[config.mk]
export PLATFORM = ihp-sg13g2
export DESIGN_NAME = operand_entry_fsm
export DESIGN_NICKNAME = d
export VERILOG_FILES = /design/src/rtl/operand_entry_fsm.sv
export SDC_FILE = /design/constraint.sdc
export NUM_CORES = 1
export LEC_CHECK = 0
export BUFFER_PORTS_ARGS = -buffer_cell sg13g2_buf_4
export CORE_AREA = 35 35 98 101
export CTS_CLUSTER_DIAMETER = 60
export DETAILED_ROUTE_END_ITERATION = 6
export DIE_AREA = 0 0 133 136
export PLACE_DENSITY_LB_ADDON = 0.1
export SYNTH_ARGS = -nofsm -noshare
export SYNTH_HDL_FRONTEND = slang
export SYNTH_SLANG_ARGS = --single-unit
[constraint.sdc]
create_clock -name clk_50MHz -period 1 [get_ports clk_50MHz]
set_clock_uncertainty 0.05 [all_clocks]
set_input_delay 0.2 -clock clk_50MHz [delete_from_list [all_inputs] [get_ports clk_50MHz]]
set_output_delay 0.2 -clock clk_50MHz [all_outputs]
set_load 0.03 [all_outputs]
[src/rtl/operand_entry_fsm.sv]
// Operand entry: synchronised, debounced, edge-detected load/clear buttons drive an A/B/READY FSM.
// Optional debounce filter enabled by defining OPERAND_ENTRY_DEBOUNCE_EN.
module operand_entry_fsm #(
  parameter int unsigned DEBOUNCE_CYCLES = 500000,
  parameter int unsigned CNT_W           = 19
) (
  input  logic       clk_50MHz,
  input  logic       rst,
  input  logic [3:0] sw,
  input  logic       btn_load,
  input  logic       btn_clr,
  output logic [3:0] a,
  output logic [3:0] b,
  output logic       operands_valid,
  output logic [1:0] entry_state
);

  typedef enum logic [1:0] {
    WAIT_A = 2'b00,
    WAIT_B = 2'b01,
    READY  = 2'b10
  } state_e;

  // Bit 0 is the load button, bit 1 the clear button.
  logic [1:0] btn_raw;
  logic [1:0] sync1_q;
  logic [1:0] sync2_q;
  logic [1:0] deb;
  logic [1:0] deb_dly_q;
  logic [1:0] pulse;

  assign btn_raw = {btn_clr, btn_load};

  always_ff @(posedge clk_50MHz or negedge rst) begin
    if (!rst) begin
      sync1_q   <= '0;
      sync2_q   <= '0;
      deb_dly_q <= '0;
    end else begin
      sync1_q   <= btn_raw;
      sync2_q   <= sync1_q;
      deb_dly_q <= deb;
    end
  end

`ifdef OPERAND_ENTRY_DEBOUNCE_EN
  localparam logic [CNT_W-1:0] CntMax = CNT_W'(DEBOUNCE_CYCLES - 1);

  logic [1:0]       deb_q;
  logic [CNT_W-1:0] cnt_q [2];

  // The level flips on the clock that would take the count to DEBOUNCE_CYCLES.
  always_ff @(posedge clk_50MHz or negedge rst) begin
    if (!rst) begin
      deb_q <= '0;
      for (int unsigned i = 0; i < 2; i++) begin
        cnt_q[i] <= '0;
      end
    end else begin
      for (int unsigned i = 0; i < 2; i++) begin
        if (sync2_q[i] == deb_q[i]) begin
          cnt_q[i] <= '0;
        end else if (cnt_q[i] == CntMax) begin
          deb_q[i] <= sync2_q[i];
          cnt_q[i] <= '0;
        end else begin
          cnt_q[i] <= cnt_q[i] + 1'b1;
        end
      end
    end
  end

  assign deb = deb_q;
`else
  assign deb = sync2_q;
`endif

  assign pulse = deb & ~deb_dly_q;

  state_e     state_q;
  logic [3:0] a_q;
  logic [3:0] b_q;
  logic       valid_q;

  always_ff @(posedge clk_50MHz or negedge rst) begin
    if (!rst) begin
      state_q <= WAIT_A;
      a_q     <= '0;
      b_q     <= '0;
      valid_q <= 1'b0;
    end else if (pulse[1]) begin
      state_q <= WAIT_A;
      a_q     <= '0;
      b_q     <= '0;
      valid_q <= 1'b0;
    end else begin
      case (state_q)
        WAIT_A: begin
          if (pulse[0]) begin
            a_q     <= sw;
            state_q <= WAIT_B;
          end
        end
        WAIT_B: begin
          if (pulse[0]) begin
            b_q     <= sw;
            valid_q <= 1'b1;
            state_q <= READY;
          end
        end
        READY: begin
          if (pulse[0]) begin
            a_q     <= sw;
            valid_q <= 1'b0;
            state_q <= WAIT_B;
          end
        end
        default: begin
          state_q <= WAIT_A;
          a_q     <= '0;
          b_q     <= '0;
          valid_q <= 1'b0;
        end
      endcase
    end
  end

  assign a              = a_q;
  assign b              = b_q;
  assign operands_valid = valid_q;
  assign entry_state    = state_q;

endmodule

==> results of run 1 <==
-- worst paths after layout --
kind,slack (ns),cells after the start,to,start
setup / recovery,0.1,2,entry_state[0],entry_state[0]
hold / removal,0.05,1,sync1_q[1],btn_clr
setup reg to reg,0.12,3,b[1],deb[0]
hold reg to reg,0.15,0,deb[0],sync1_q[0]
max in group asynchronous,0.50,2,a[0],rst
min in group asynchronous,0.14,1,a[2],rst
-- routing by layer --
metal | GRT usage, % | part of all wire (%)
Metal2 | 4.234 | 48
Metal3 | 3.791 | 52
Metal4 | 0 | 0
Metal5 | 0 | 0
-- state kept, by name (all words and copies together) (netlist names) --
name            cells
deb                 2
deb_dly_q           2
operands_valid      1
entry_state         2
a                   4
sync1_q             2
b                   4
-- timing repair --
action / CTS / global route
gates resized for setup: 0 / 0
setup buffers: 0 / 1
setup endpoints to repair: 0 / 4
-- cell families (layout without fill, tap and decap cells) --
kind of cell / count (synthesis) / in the layout / synth area share, %
AND/OR/NAND/NOR: 22 / 22 / 18.13
flip-flops: 17 / 17 / 68.20
AO/OA/AOI/OAI: 12 / 12 / 10.55
buffers and inverters: 7 / 37 / 3.120
-- Yosys cell counts --
master | count | area share [%]
sg13g2_a21o_1 | 4 | 4.2
sg13g2_a21oi_1 | 1 | 0.74
sg13g2_a221oi_1 | 1 | 1.2
sg13g2_and2_1 | 2 | 1.5
sg13g2_and4_2 | 1 | 1.3
sg13g2_dfrbpq_1 | 17 | 68
sg13g2_inv_1 | 7 | 3.1
sg13g2_nand2_1 | 3 | 1.8
sg13g2_nand2b_1 | 2 | 1.5
sg13g2_nand3_1 | 3 | 2.2
sg13g2_nand3b_1 | 1 | 1.0
sg13g2_nand4_1 | 4 | 3.6
sg13g2_nor2b_1 | 2 | 1.5
sg13g2_nor2b_2 | 1 | 1.0
sg13g2_nor4_1 | 3 | 2.7
sg13g2_o21ai_1 | 6 | 4.5
-- power by group through the flow --
stage               Sequential (mW)  Clock (mW)  Combinational [mW]
floorplan                      1.04           0              0.0488
global placement               1.01           0               0.183
detailed placement             1.01           0               0.183
CTS                           0.994       0.268               0.184
global route                  0.996       0.298               0.197
finish                        0.993       0.262               0.179
-- cell type report --
| cell class | instances | area (um2) |
|---|---|---|
| repair buffers | 22 | 295.7 |
| clock inverters | 3 | 16.33 |
| inverters | 7 | 38.10 |
| flip-flops and latches | 17 | 832.8 |
| multi-input cells | 34 | 350.2 |
| fillers | 243 | 2224 |
| clock buffers | 5 | 45.36 |
-- metrics by stage --
| stage | setup slack, ns | util [%] | hold slack (ns) | std cells | total power [mW] |
|---|---|---|---|---|---|
| floorplan | 0.03609 | - | 0.1336 | 58 | 1.092 |
| global placement | 0.07307 | 39.65 | 0.1341 | 79 | 1.189 |
| detailed placement | 0.06556 | 39.65 | 0.1342 | 79 | 1.190 |
| CTS | 0.04868 | 41.27 | 0.03768 | 87 | 1.445 |
| global route | 0.01490 | 41.51 | 0.01648 | 88 | 1.491 |
| finish | 0.09673 | 41.51 | 0.04620 | 88 | 1.434 |
==> results.rst, run 1 <==
.. list-table::
   :header-rows: 1

   * - Metric
     - Value
   * - # IOs
     - 19
   * - Clock insertion delay at the later pin of the skew report
     - 0.19 ns
   * - Internal Dissipation
     - 1.164 mW
   * - Drt initial violations
     - 15
   * - Vertical die dimension
     - 136 um
   * - HPWL Detailed
     - 1.999 mm
   * - Number of warnings printed during yosys synthesis
     - 1
   * - Pre-Repair DR Iteration Count
     - 4
   * - Critical path data arrival time
     - 0.65 ns
   * - Grt total ovfl
     - 0
   * - Number of max-fanout violations in the final report
     - 0
   * - Maximum cell stage delay along the critical path
     - 0.23 ns
   * - Maximum frequency from static timing analysis
     - 1107 MHz
   * - Layout cell share with drive strength beyond 1
     - 31.82%
   * - Average routed wire per standard cell
     - 27.43 um
   * - Initial antenna violation count
     - 0
   * - Number of nets in the final layout
     - 95
   * - TritonCTS Buffers
     - 5
   * - Row Count
     - 16
   * - Core area
     - 3803 um2
   * - Total GRT Usage
     - 1.998%
   * - Total number of vias
     - 477
   * - Final critical path time including I/O delays and setup
     - 0.9033 ns
   * - Least-Margin Pin Slew
     - 0.1979 ns
   * - Cell chain of the critical path
     - buf_2 -> buf_4
   * - Area post-placement
     - 1508 um2
   * - Critical-path top delay cell
     - sg13g2_dfrbpq_1
   * - Vias in the first global route
     - 560
   * - Wire length on Metal3
     - 1.250 mm
   * - Clk network pwr share
     - 18.2%
   * - Netlist Area Pre-Place
     - 1221 um2
   * - Worst Setup Start Kind
     - flop
   * - Final Hold Violating Endpoints
     - 0
   * - Post-Syn Nets
     - 66
   * - Worst path top cell family by delay
     - buffers and inverters
   * - Wire length after detailed routing
     - 2.414 mm
   * - Sequential area share after synthesis
     - 68.20%
   * - CTS hold repair buffers
     - 0
   * - Final weighted congestion in routability-driven placement
     - 0.4825
   * - Sequential group share of total power
     - 69.2%
   * - Post-detailed-route count of antenna-violating nets
     - 0
   * - Metal4 WL
     - 0 um
   * - Leakage dissipation
     - 146.8 nW
   * - Leading cell types in the layout, fill and taps excluded
     - 18 x sg13g2_buf_4, 17 x sg13g2_dfrbpq_1, 10 x sg13g2_inv_1
   * - Bufs and invs on worst path
     - 2
   * - Hold/Removal Path Class
     - in2reg
   * - Max-slew headroom at the worst pin
     - 92.11%
   * - Detailed-routing wirelength on Metal2
     - 1.163 mm
   * - # Taps
     - 0
   * - Synthesized netlist cell count
     - 58
   * - Required time of the critical path
     - 0.75 ns
   * - TritonCTS clock tree
     - done
   * - Final Max Tran Viols
     - 0
   * - Total Die Area
     - 18090 um2
   * - Clock H-tree levels
     - 2
   * - Maximum number of buffers from clock root to sink
     - 2
   * - Areal power density over the cells
     - 908.3 nW/um2
   * - RSZ-0062 raised after global routing
     - no
   * - Number of buffers added on ports
     - 18
   * - Starting density of the core
     - 32.11%
   * - Combinational share of power
     - 12.5%
   * - VDD IR-drop max
     - 5.319 mV
   * - Commonest non-fill, non-tap cell in the layout
     - sg13g2_buf_4
   * - Average cell area after synthesis
     - 21.05 um2
   * - First-pass GRT wire length
     - 3.664 mm
   * - Area growth syn-to-layout
     - 29.27%
   * - Register bit count reported by yosys
     - 17
   * - Number of library cell types mapped by synthesis
     - 16
   * - Crit path max fanout
     - 6
   * - Horizontal die dimension
     - 133 um
   * - Clk slew on worst S/H paths
     - 0.05 ns
   * - Net Switching
     - 0.2700 mW
   * - Largest net degree at the start of global routing
     - 9
   * - Clock tree root buffer cell
     - sg13g2_buf_2
   * - Result of the run
     - completed
   * - Number of clock sinks
     - 17
   * - Final design instance area without fill
     - 1579 um2
   * - # DRC
     - 0
   * - Crit path kind
     - reg2out
   * - Final-report setup violation count
     - 0
   * - Share of the clock period used by the worst path
     - 90.33%
   * - Total Neg Setup Slack
     - 0 ns
   * - Via/cell ratio
     - 5.420
   * - Antenna Cells
     - 0
   * - Capturing element type of the critical path
     - output pin
   * - Sw frac
     - 18.83%
   * - Maximum capacitance violations
     - 0
(Power assumes the default switching activity.)
==> inputs of run 2 (changes only) <==
PLACE_DENSITY_LB_ADDON = default   (was 0.1)
==> run 2 against run 1 <==
Maximum frequency fell by 2.0%. Sequential power grew 0.6%. Sequential share of layout area increased by 0.18 points. Flip-flop and latch count stayed put. Register-to-register slack got worse by 0.03 ns.
==> results.rst, run 2 (synthesis results as in run 1) <==
.. list-table::
   :header-rows: 1

   * - Metric
     - Value
   * - Result of the run
     - completed
   * - Maximum number of buffers from clock root to sink
     - 2 (unchanged)
   * - Final Max Tran Viols
     - 0 (unchanged)
   * - Clk slew on worst S/H paths
     - 0.06 ns (about the same)
   * - Vertical die dimension
     - 136 um (unchanged)
   * - Pre-Repair DR Iteration Count
     - 3 (-1)
   * - Hold/Removal Path Class
     - in2reg
   * - Area post-placement
     - 1504 um2 (-0.24%)
   * - Final critical path time including I/O delays and setup
     - 0.9219 ns (+0.01863 ns)
   * - Total GRT Usage
     - 2.031% (+0.033 points)
   * - Clock H-tree levels
     - 2 (unchanged)
   * - Cell chain of the critical path
     - buf_1 -> buf_4
   * - Maximum cell stage delay along the critical path
     - 0.24 ns (about the same)
   * - Hold Path Depth
     - 1 (unchanged)
   * - Average routed wire per standard cell
     - 30.48 um (+11%)
   * - TritonCTS clock tree
     - done
   * - Reg2reg end
     - a[3]
   * - Drt initial violations
     - 11 (-4)
   * - # IOs
     - 19 (unchanged)
   * - Worst setup slack for register-to-register paths
     - 0.09 ns (-0.03 ns)
   * - Clock insertion delay at the later pin of the skew report
     - 0.18 ns (about the same)
   * - Crit path kind
     - reg2out
   * - Total Die Area
     - 18090 um2 (unchanged)
   * - Bufs and invs on worst path
     - 2 (unchanged)
   * - Layout cell share with drive strength beyond 1
     - 30.68% (-1.1 points)
   * - Final weighted congestion in routability-driven placement
     - 0.5086 (+5.4%)
   * - VDD IR-drop max
     - 6.716 mV (+26%)
   * - Maximum capacitance violations
     - 0 (unchanged)
   * - Largest net degree at the start of global routing
     - 9 (unchanged)
   * - CTS hold repair buffers
     - 0 (unchanged)
   * - Leakage dissipation
     - 146.3 nW (-0.32%)
   * - Area growth syn-to-layout
     - 29.12%
   * - # DRC
     - 0 (unchanged)
   * - Wire length after detailed routing
     - 2.682 mm (+11%)
   * - Capturing element type of the critical path
     - output pin
   * - Core area
     - 3803 um2 (unchanged)
   * - Required time of the critical path
     - 0.75 ns (about the same)
   * - Total power consumption of the routed design
     - 1.440 mW (+0.42%)
   * - Number of max-fanout violations in the final report
     - 0 (unchanged)
   * - Number of clock sinks
     - 17 (unchanged)
   * - Grt total ovfl
     - 0 (unchanged)
   * - Horizontal die dimension
     - 133 um (unchanged)
   * - RSZ-0062 raised after global routing
     - no
   * - Reg2reg start
     - deb[0]
   * - Beginning of the worst hold path
     - btn_clr
   * - Total Neg Setup Slack
     - 0 ns (unchanged)
   * - # Taps
     - 0 (unchanged)
   * - Crit path max fanout
     - 8 (+2)
   * - Via/cell ratio
     - 5.932 (+9.4%)
   * - Clock tree root buffer cell
     - sg13g2_buf_2
   * - Number of buffers added on ports
     - 18 (unchanged)
   * - Worst Setup Start Kind
     - flop
   * - First-pass GRT wire length
     - 3.787 mm (+3.4%)
   * - Leading cell types in the layout, fill and taps excluded
     - 18 x sg13g2_buf_4, 16 x sg13g2_dfrbpq_1, 10 x sg13g2_inv_1
   * - Vias in the first global route
     - 540 (-3.6%)
   * - Final-report setup violation count
     - 0 (unchanged)
   * - Final design instance area without fill
     - 1577 um2 (-0.12%)
   * - Starting density of the core
     - 32.11% (unchanged)
   * - Maximum frequency from static timing analysis
     - 1085 MHz (-2.0%)
   * - Areal power density over the cells
     - 913.1 nW/um2 (+0.53%)
   * - Antenna Cells
     - 0 (unchanged)
   * - Commonest non-fill, non-tap cell in the layout
     - sg13g2_buf_4
   * - Share of the clock period used by the worst path
     - 92.19% (+1.9 points)
   * - HPWL Detailed
     - 2.082 mm (+4.2%)
   * - Initial antenna violation count
     - 0 (unchanged)
   * - Post-detailed-route count of antenna-violating nets
     - 0 (unchanged)
   * - Least-Margin Pin Slew
     - 0.1967 ns (-0.001221 ns)
   * - Worst path top cell family by delay
     - buffers and inverters
   * - Hold endpoint
     - sync1_q[1]
   * - Number of nets in the final layout
     - 95 (unchanged)
   * - Final Hold Violating Endpoints
     - 0 (unchanged)
   * - Row Count
     - 16 (unchanged)
   * - Count of cells along the worst register-to-register path
     - 3 (unchanged)
   * - Total number of vias
     - 522 (+9.4%)
   * - TritonCTS Buffers
     - 5 (unchanged)
   * - Max-slew headroom at the worst pin
     - 92.16% (about the same)
   * - Critical path data arrival time
     - 0.67 ns (+0.02 ns)
   * - Critical-path top delay cell
     - sg13g2_dfrbpq_2
-- run 2: changes by cell type in the layout (fill, tap and decap cells not counted) --
cell             delta
sg13g2_dfrbpq_2     +1
sg13g2_dfrbpq_1     -1
sg13g2_buf_2        -2
sg13g2_buf_1        +2
-- run 2: worst max path at each step --
stage	from	endpoint	slack, ns	cells after the start
2_1_floorplan	entry_state[0]	a[0]	0.04	3
3_3_place_gp	entry_state[0]	a[0]	0.07	3
3_5_place_dp	entry_state[0]	a[2]	0.04	3
4_1_cts	entry_state[0]	a[3]	0.01	3
5_1_grt	deb[0]	a[3]	0.03	3
6_report	entry_state[0]	entry_state[0]	0.08	2
-- run 2: power breakdown --
part,total (mW),switching (mW),internal (mW)
Clock,0.259,0.150,0.108
Sequential,0.999,0.0253,0.973
Combinational,0.182,0.100,0.0820
-- run 2: cell type report --
cell class	instances	area [um2]
clock inverter	3	16.33
clock buffer	5	45.36
inverter	7	38.10
multi-input combinational	34	350.2
timing repair buffer	22	292.1
sequential	17	834.6
fill	246	2226
-- run 2: metrics by stage --
step / hold slack, ns / worst slack, ns / util (%) / cells
floorplan: 0.1336 / 0.03609 / - / 58
global placement: 0.1337 / 0.06928 / 39.55 / 79
detailed placement: 0.1362 / 0.04210 / 39.55 / 79
CTS: 0.04369 / 0.01148 / 41.17 / 87
global route: 0.02395 / 0.03117 / 41.46 / 88
finish: 0.04911 / 0.07810 / 41.46 / 88
-- run 2: repair_timing --
action	in CTS	in global routing
endpoints found under the hold margin	0	0
endpoints found under the setup margin	0	6
resized for setup	0	1
setup buffers	0	1
-- run 2: worst reg2reg max path, stage by stage (launching register included) --
cell             delay, ns
sg13g2_dfrbpq_1       0.22
sg13g2_nand2b_1       0.18
sg13g2_nor4_1         0.22
sg13g2_a21o_1         0.12
-- run 2: metal layers --
| layer | vias up | track usage [%] | routed length (um) |
|---|---|---|---|
| Metal5 | - | 0 | 0 |
| Metal2 | 243 | 4.184 | 1338 |
| Metal1 | 275 | - | - |
| Metal3 | 4 | 3.948 | 1333 |
| Metal4 | 0 | 0 | 9 |
==> inputs of run 3 (changes only) <==
BUFFER_PORTS_ARGS = default   (was -buffer_cell sg13g2_buf_4)
DONT_BUFFER_PORTS = 1   (was default)
==> run 3 against run 2 <==
First-iteration DRC count down 64%. Worst hold slack better by 0.0048 ns. Non-clock buffer count down 17. Worst setup slack worse by 0.023 ns. Cell area down 15%. Die area unchanged. Flip-flop and latch count unchanged. Clock power up 2%. Sequential share of layout area up 9.2 points. Sequential power about the same. Core utilization down 6.2 points. Largest cell class unchanged.
==> results.rst, run 3 (synthesis results as in run 1) <==
.. list-table::
   :header-rows: 1

   * - Metric
     - Value
   * - Areal power density over the cells
     - 1029 nW/um2 (+13%)
   * - Bufs and invs on worst path
     - 2 (unchanged)
   * - Maximum cell stage delay along the critical path
     - 0.26 ns (+0.02 ns)
   * - TritonCTS clock tree
     - done
   * - Hold/Removal Path Class
     - in2async
   * - Capturing element type of the critical path
     - flop
   * - Number of nets in the final layout
     - 78 (-18%)
   * - Worst Setup Start Kind
     - flop
   * - Initial antenna violation count
     - 0 (unchanged)
   * - Maximum capacitance violations
     - 0 (unchanged)
   * - Required time of the critical path
     - 1.02 ns (+0.27 ns)
   * - Fill cell count
     - 253 (+2.8%)
   * - Maximum number of buffers from clock root to sink
     - 2 (unchanged)
   * - Total number of vias
     - 461 (-12%)
   * - Share of the core filled with cells
     - 35.26% (-6.2 points)
   * - HPWL Detailed
     - 1.856 mm (-11%)
   * - # Taps
     - 0 (unchanged)
   * - Total Die Area
     - 18090 um2 (unchanged)
   * - Leakage dissipation
     - 156.4 nW (+6.9%)
   * - Reg2reg end
     - a[2]
   * - Average routed wire per standard cell
     - 34.55 um (+13%)
   * - Clock insertion delay at the later pin of the skew report
     - 0.19 ns (about the same)
   * - Final weighted congestion in routability-driven placement
     - 0.5026 (-1.2%)
   * - Crit path max fanout
     - 8 (unchanged)
   * - Area post-placement
     - 1237 um2 (-18%)
   * - Commonest non-fill, non-tap cell in the layout
     - sg13g2_dfrbpq_1
   * - Reg2reg start
     - entry_state[0]
   * - Worst setup slack for register-to-register paths
     - 0.05 ns (-0.04 ns)
   * - Worst path top cell family by delay
     - compound AO/OA/AOI/OAI gates
   * - Total Neg Setup Slack
     - 0 ns (unchanged)
   * - Core area
     - 3803 um2 (unchanged)
   * - Final Hold Violating Endpoints
     - 0 (unchanged)
   * - Layout cell share with drive strength beyond 1
     - 12.68% (-18 points)
   * - Total power consumption of the routed design
     - 1.379 mW (-4.2%)
   * - Total GRT Usage
     - 1.976% (-0.055 points)
   * - Vertical die dimension
     - 136 um (unchanged)
   * - Number of max-fanout violations in the final report
     - 0 (unchanged)
   * - Vias in the first global route
     - 508 (-5.9%)
   * - Drt initial violations
     - 4 (-7)
   * - Count of cells along the worst register-to-register path
     - 4 (+1)
   * - Result of the run
     - completed
   * - Wire length after detailed routing
     - 2.453 mm (-8.5%)
   * - Crit path kind
     - reg2reg
   * - Pre-Repair DR Iteration Count
     - 2 (-1)
   * - Post-detailed-route count of antenna-violating nets
     - 0 (unchanged)
   * - First-pass GRT wire length
     - 3.578 mm (-5.5%)
   * - Critical-path top delay cell
     - sg13g2_dfrbpq_1
   * - Leading cell types in the layout, fill and taps excluded
     - 17 x sg13g2_dfrbpq_1, 10 x sg13g2_inv_1, 7 x sg13g2_buf_2
   * - Register cell area after layout
     - 832.8 um2 (-0.22%)
   * - Area growth syn-to-layout
     - 9.807%
   * - Footprint of the multi-input gates
     - 350.2 um2 (unchanged)
   * - Horizontal die dimension
     - 133 um (unchanged)
   * - Row Count
     - 16 (unchanged)
   * - Max-slew headroom at the worst pin
     - 92.38% (+0.22 points)
   * - Critical path data arrival time
     - 0.97 ns (+0.30 ns)
   * - Clock H-tree levels
     - 2 (unchanged)
   * - # IOs
     - 19 (unchanged)
   * - Starting density of the core
     - 32.11% (unchanged)
   * - Clk slew on worst S/H paths
     - 0.06 ns (about the same)
   * - Final critical path time including I/O delays and setup
     - 0.9452 ns (+0.02334 ns)
   * - TritonCTS Buffers
     - 5 (unchanged)
   * - VDD IR-drop max
     - 5.247 mV (-22%)
   * - Number of clock sinks
     - 17 (unchanged)
   * - # DRC
     - 0 (unchanged)
   * - Number of buffers added on ports
     - 0 (-18)
   * - Grt total ovfl
     - 0 (unchanged)
   * - Cell chain of the critical path
     - inv_1 -> a221oi_1 -> buf_2 -> a21o_1
   * - Final Max Tran Viols
     - 0 (unchanged)
   * - Antenna Cells
     - 0 (unchanged)
   * - Share of the clock period used by the worst path
     - 94.52% (+2.3 points)
   * - Clock tree root buffer cell
     - sg13g2_buf_2
   * - Via/cell ratio
     - 6.493 (+9.5%)
   * - Largest net degree at the start of global routing
     - 18 (+9)
   * - Final-report setup violation count
     - 0 (unchanged)
   * - Maximum frequency from static timing analysis
     - 1058 MHz (-2.5%)
   * - Final design instance area without fill
     - 1341 um2 (-15%)
   * - Least-Margin Pin Slew
     - 0.1911 ns (-0.005587 ns)
run 3: cell count changes in the layout (fill, tap and decap cells not counted):
cell / before / now
sg13g2_dfrbpq_2: 1 / 0
sg13g2_buf_4: 18 / 0
sg13g2_dfrbpq_1: 16 / 17
sg13g2_buf_1: 3 / 1
sg13g2_dlygate4sd3_1: 0 / 2
sg13g2_buf_2: 6 / 7
run 3: worst max-delay path by stage:
stage                               from    to  slack, ns  cells after the start
after floorplan           entry_state[0]  a[0]       0.04                      3
after global placement    entry_state[0]  a[0]       0.08                      3
after detailed placement  entry_state[0]  a[2]       0.07                      3
after CTS                 entry_state[0]  a[2]       0.04                      3
after global routing      entry_state[0]  a[0]     -0.003                      4
final                     entry_state[0]  a[2]       0.05                      4
run 3: per-layer routing:
metal	up-vias	routed length, um	share of wire (%)	track usage [%]
Metal1	241	-	-	-
Metal2	216	1115	45	3.930
Metal3	4	1314	54	3.948
Metal4	0	24	0.98	0
Metal5	-	0	0	0
run 3: timing repair:
action | in CTS | in global routing
setup buffers | 0 | 1
hold buffers | 2 | 0
endpoints found under the setup margin | 0 | 5
resized for setup | 0 | 0
endpoints found under the hold margin | 2 | 0
run 3: area by class of cell:
type                    count  share of cell area (%)
flip-flops and latches     17                   62.11
multi-input cells          34                   26.12
repair buffers              5                   4.330
clock buffers               5                   3.383
inverters                   7                   2.842
clock inverters             3                   1.218
run 3: through the flow:
step,setup slack [ns],std cells,hold WS [ns]
5_1_grt,-0.003195,71,0.03585
3_5_place_dp,0.06994,60,0.1355
2_1_floorplan,0.03609,58,0.1336
4_1_cts,0.03911,70,0.05533
3_3_place_gp,0.08144,60,0.1351
6_report,0.05476,71,0.05391
run 3: where the power goes:
part / switching, mW / internal (mW) / total (mW)
logic: 0.0482 / 0.0370 / 0.0852
clock network: 0.155 / 0.108 / 0.263
registers: 0.0579 / 0.973 / 1.03
total: 0.261 / 1.12 / 1.38
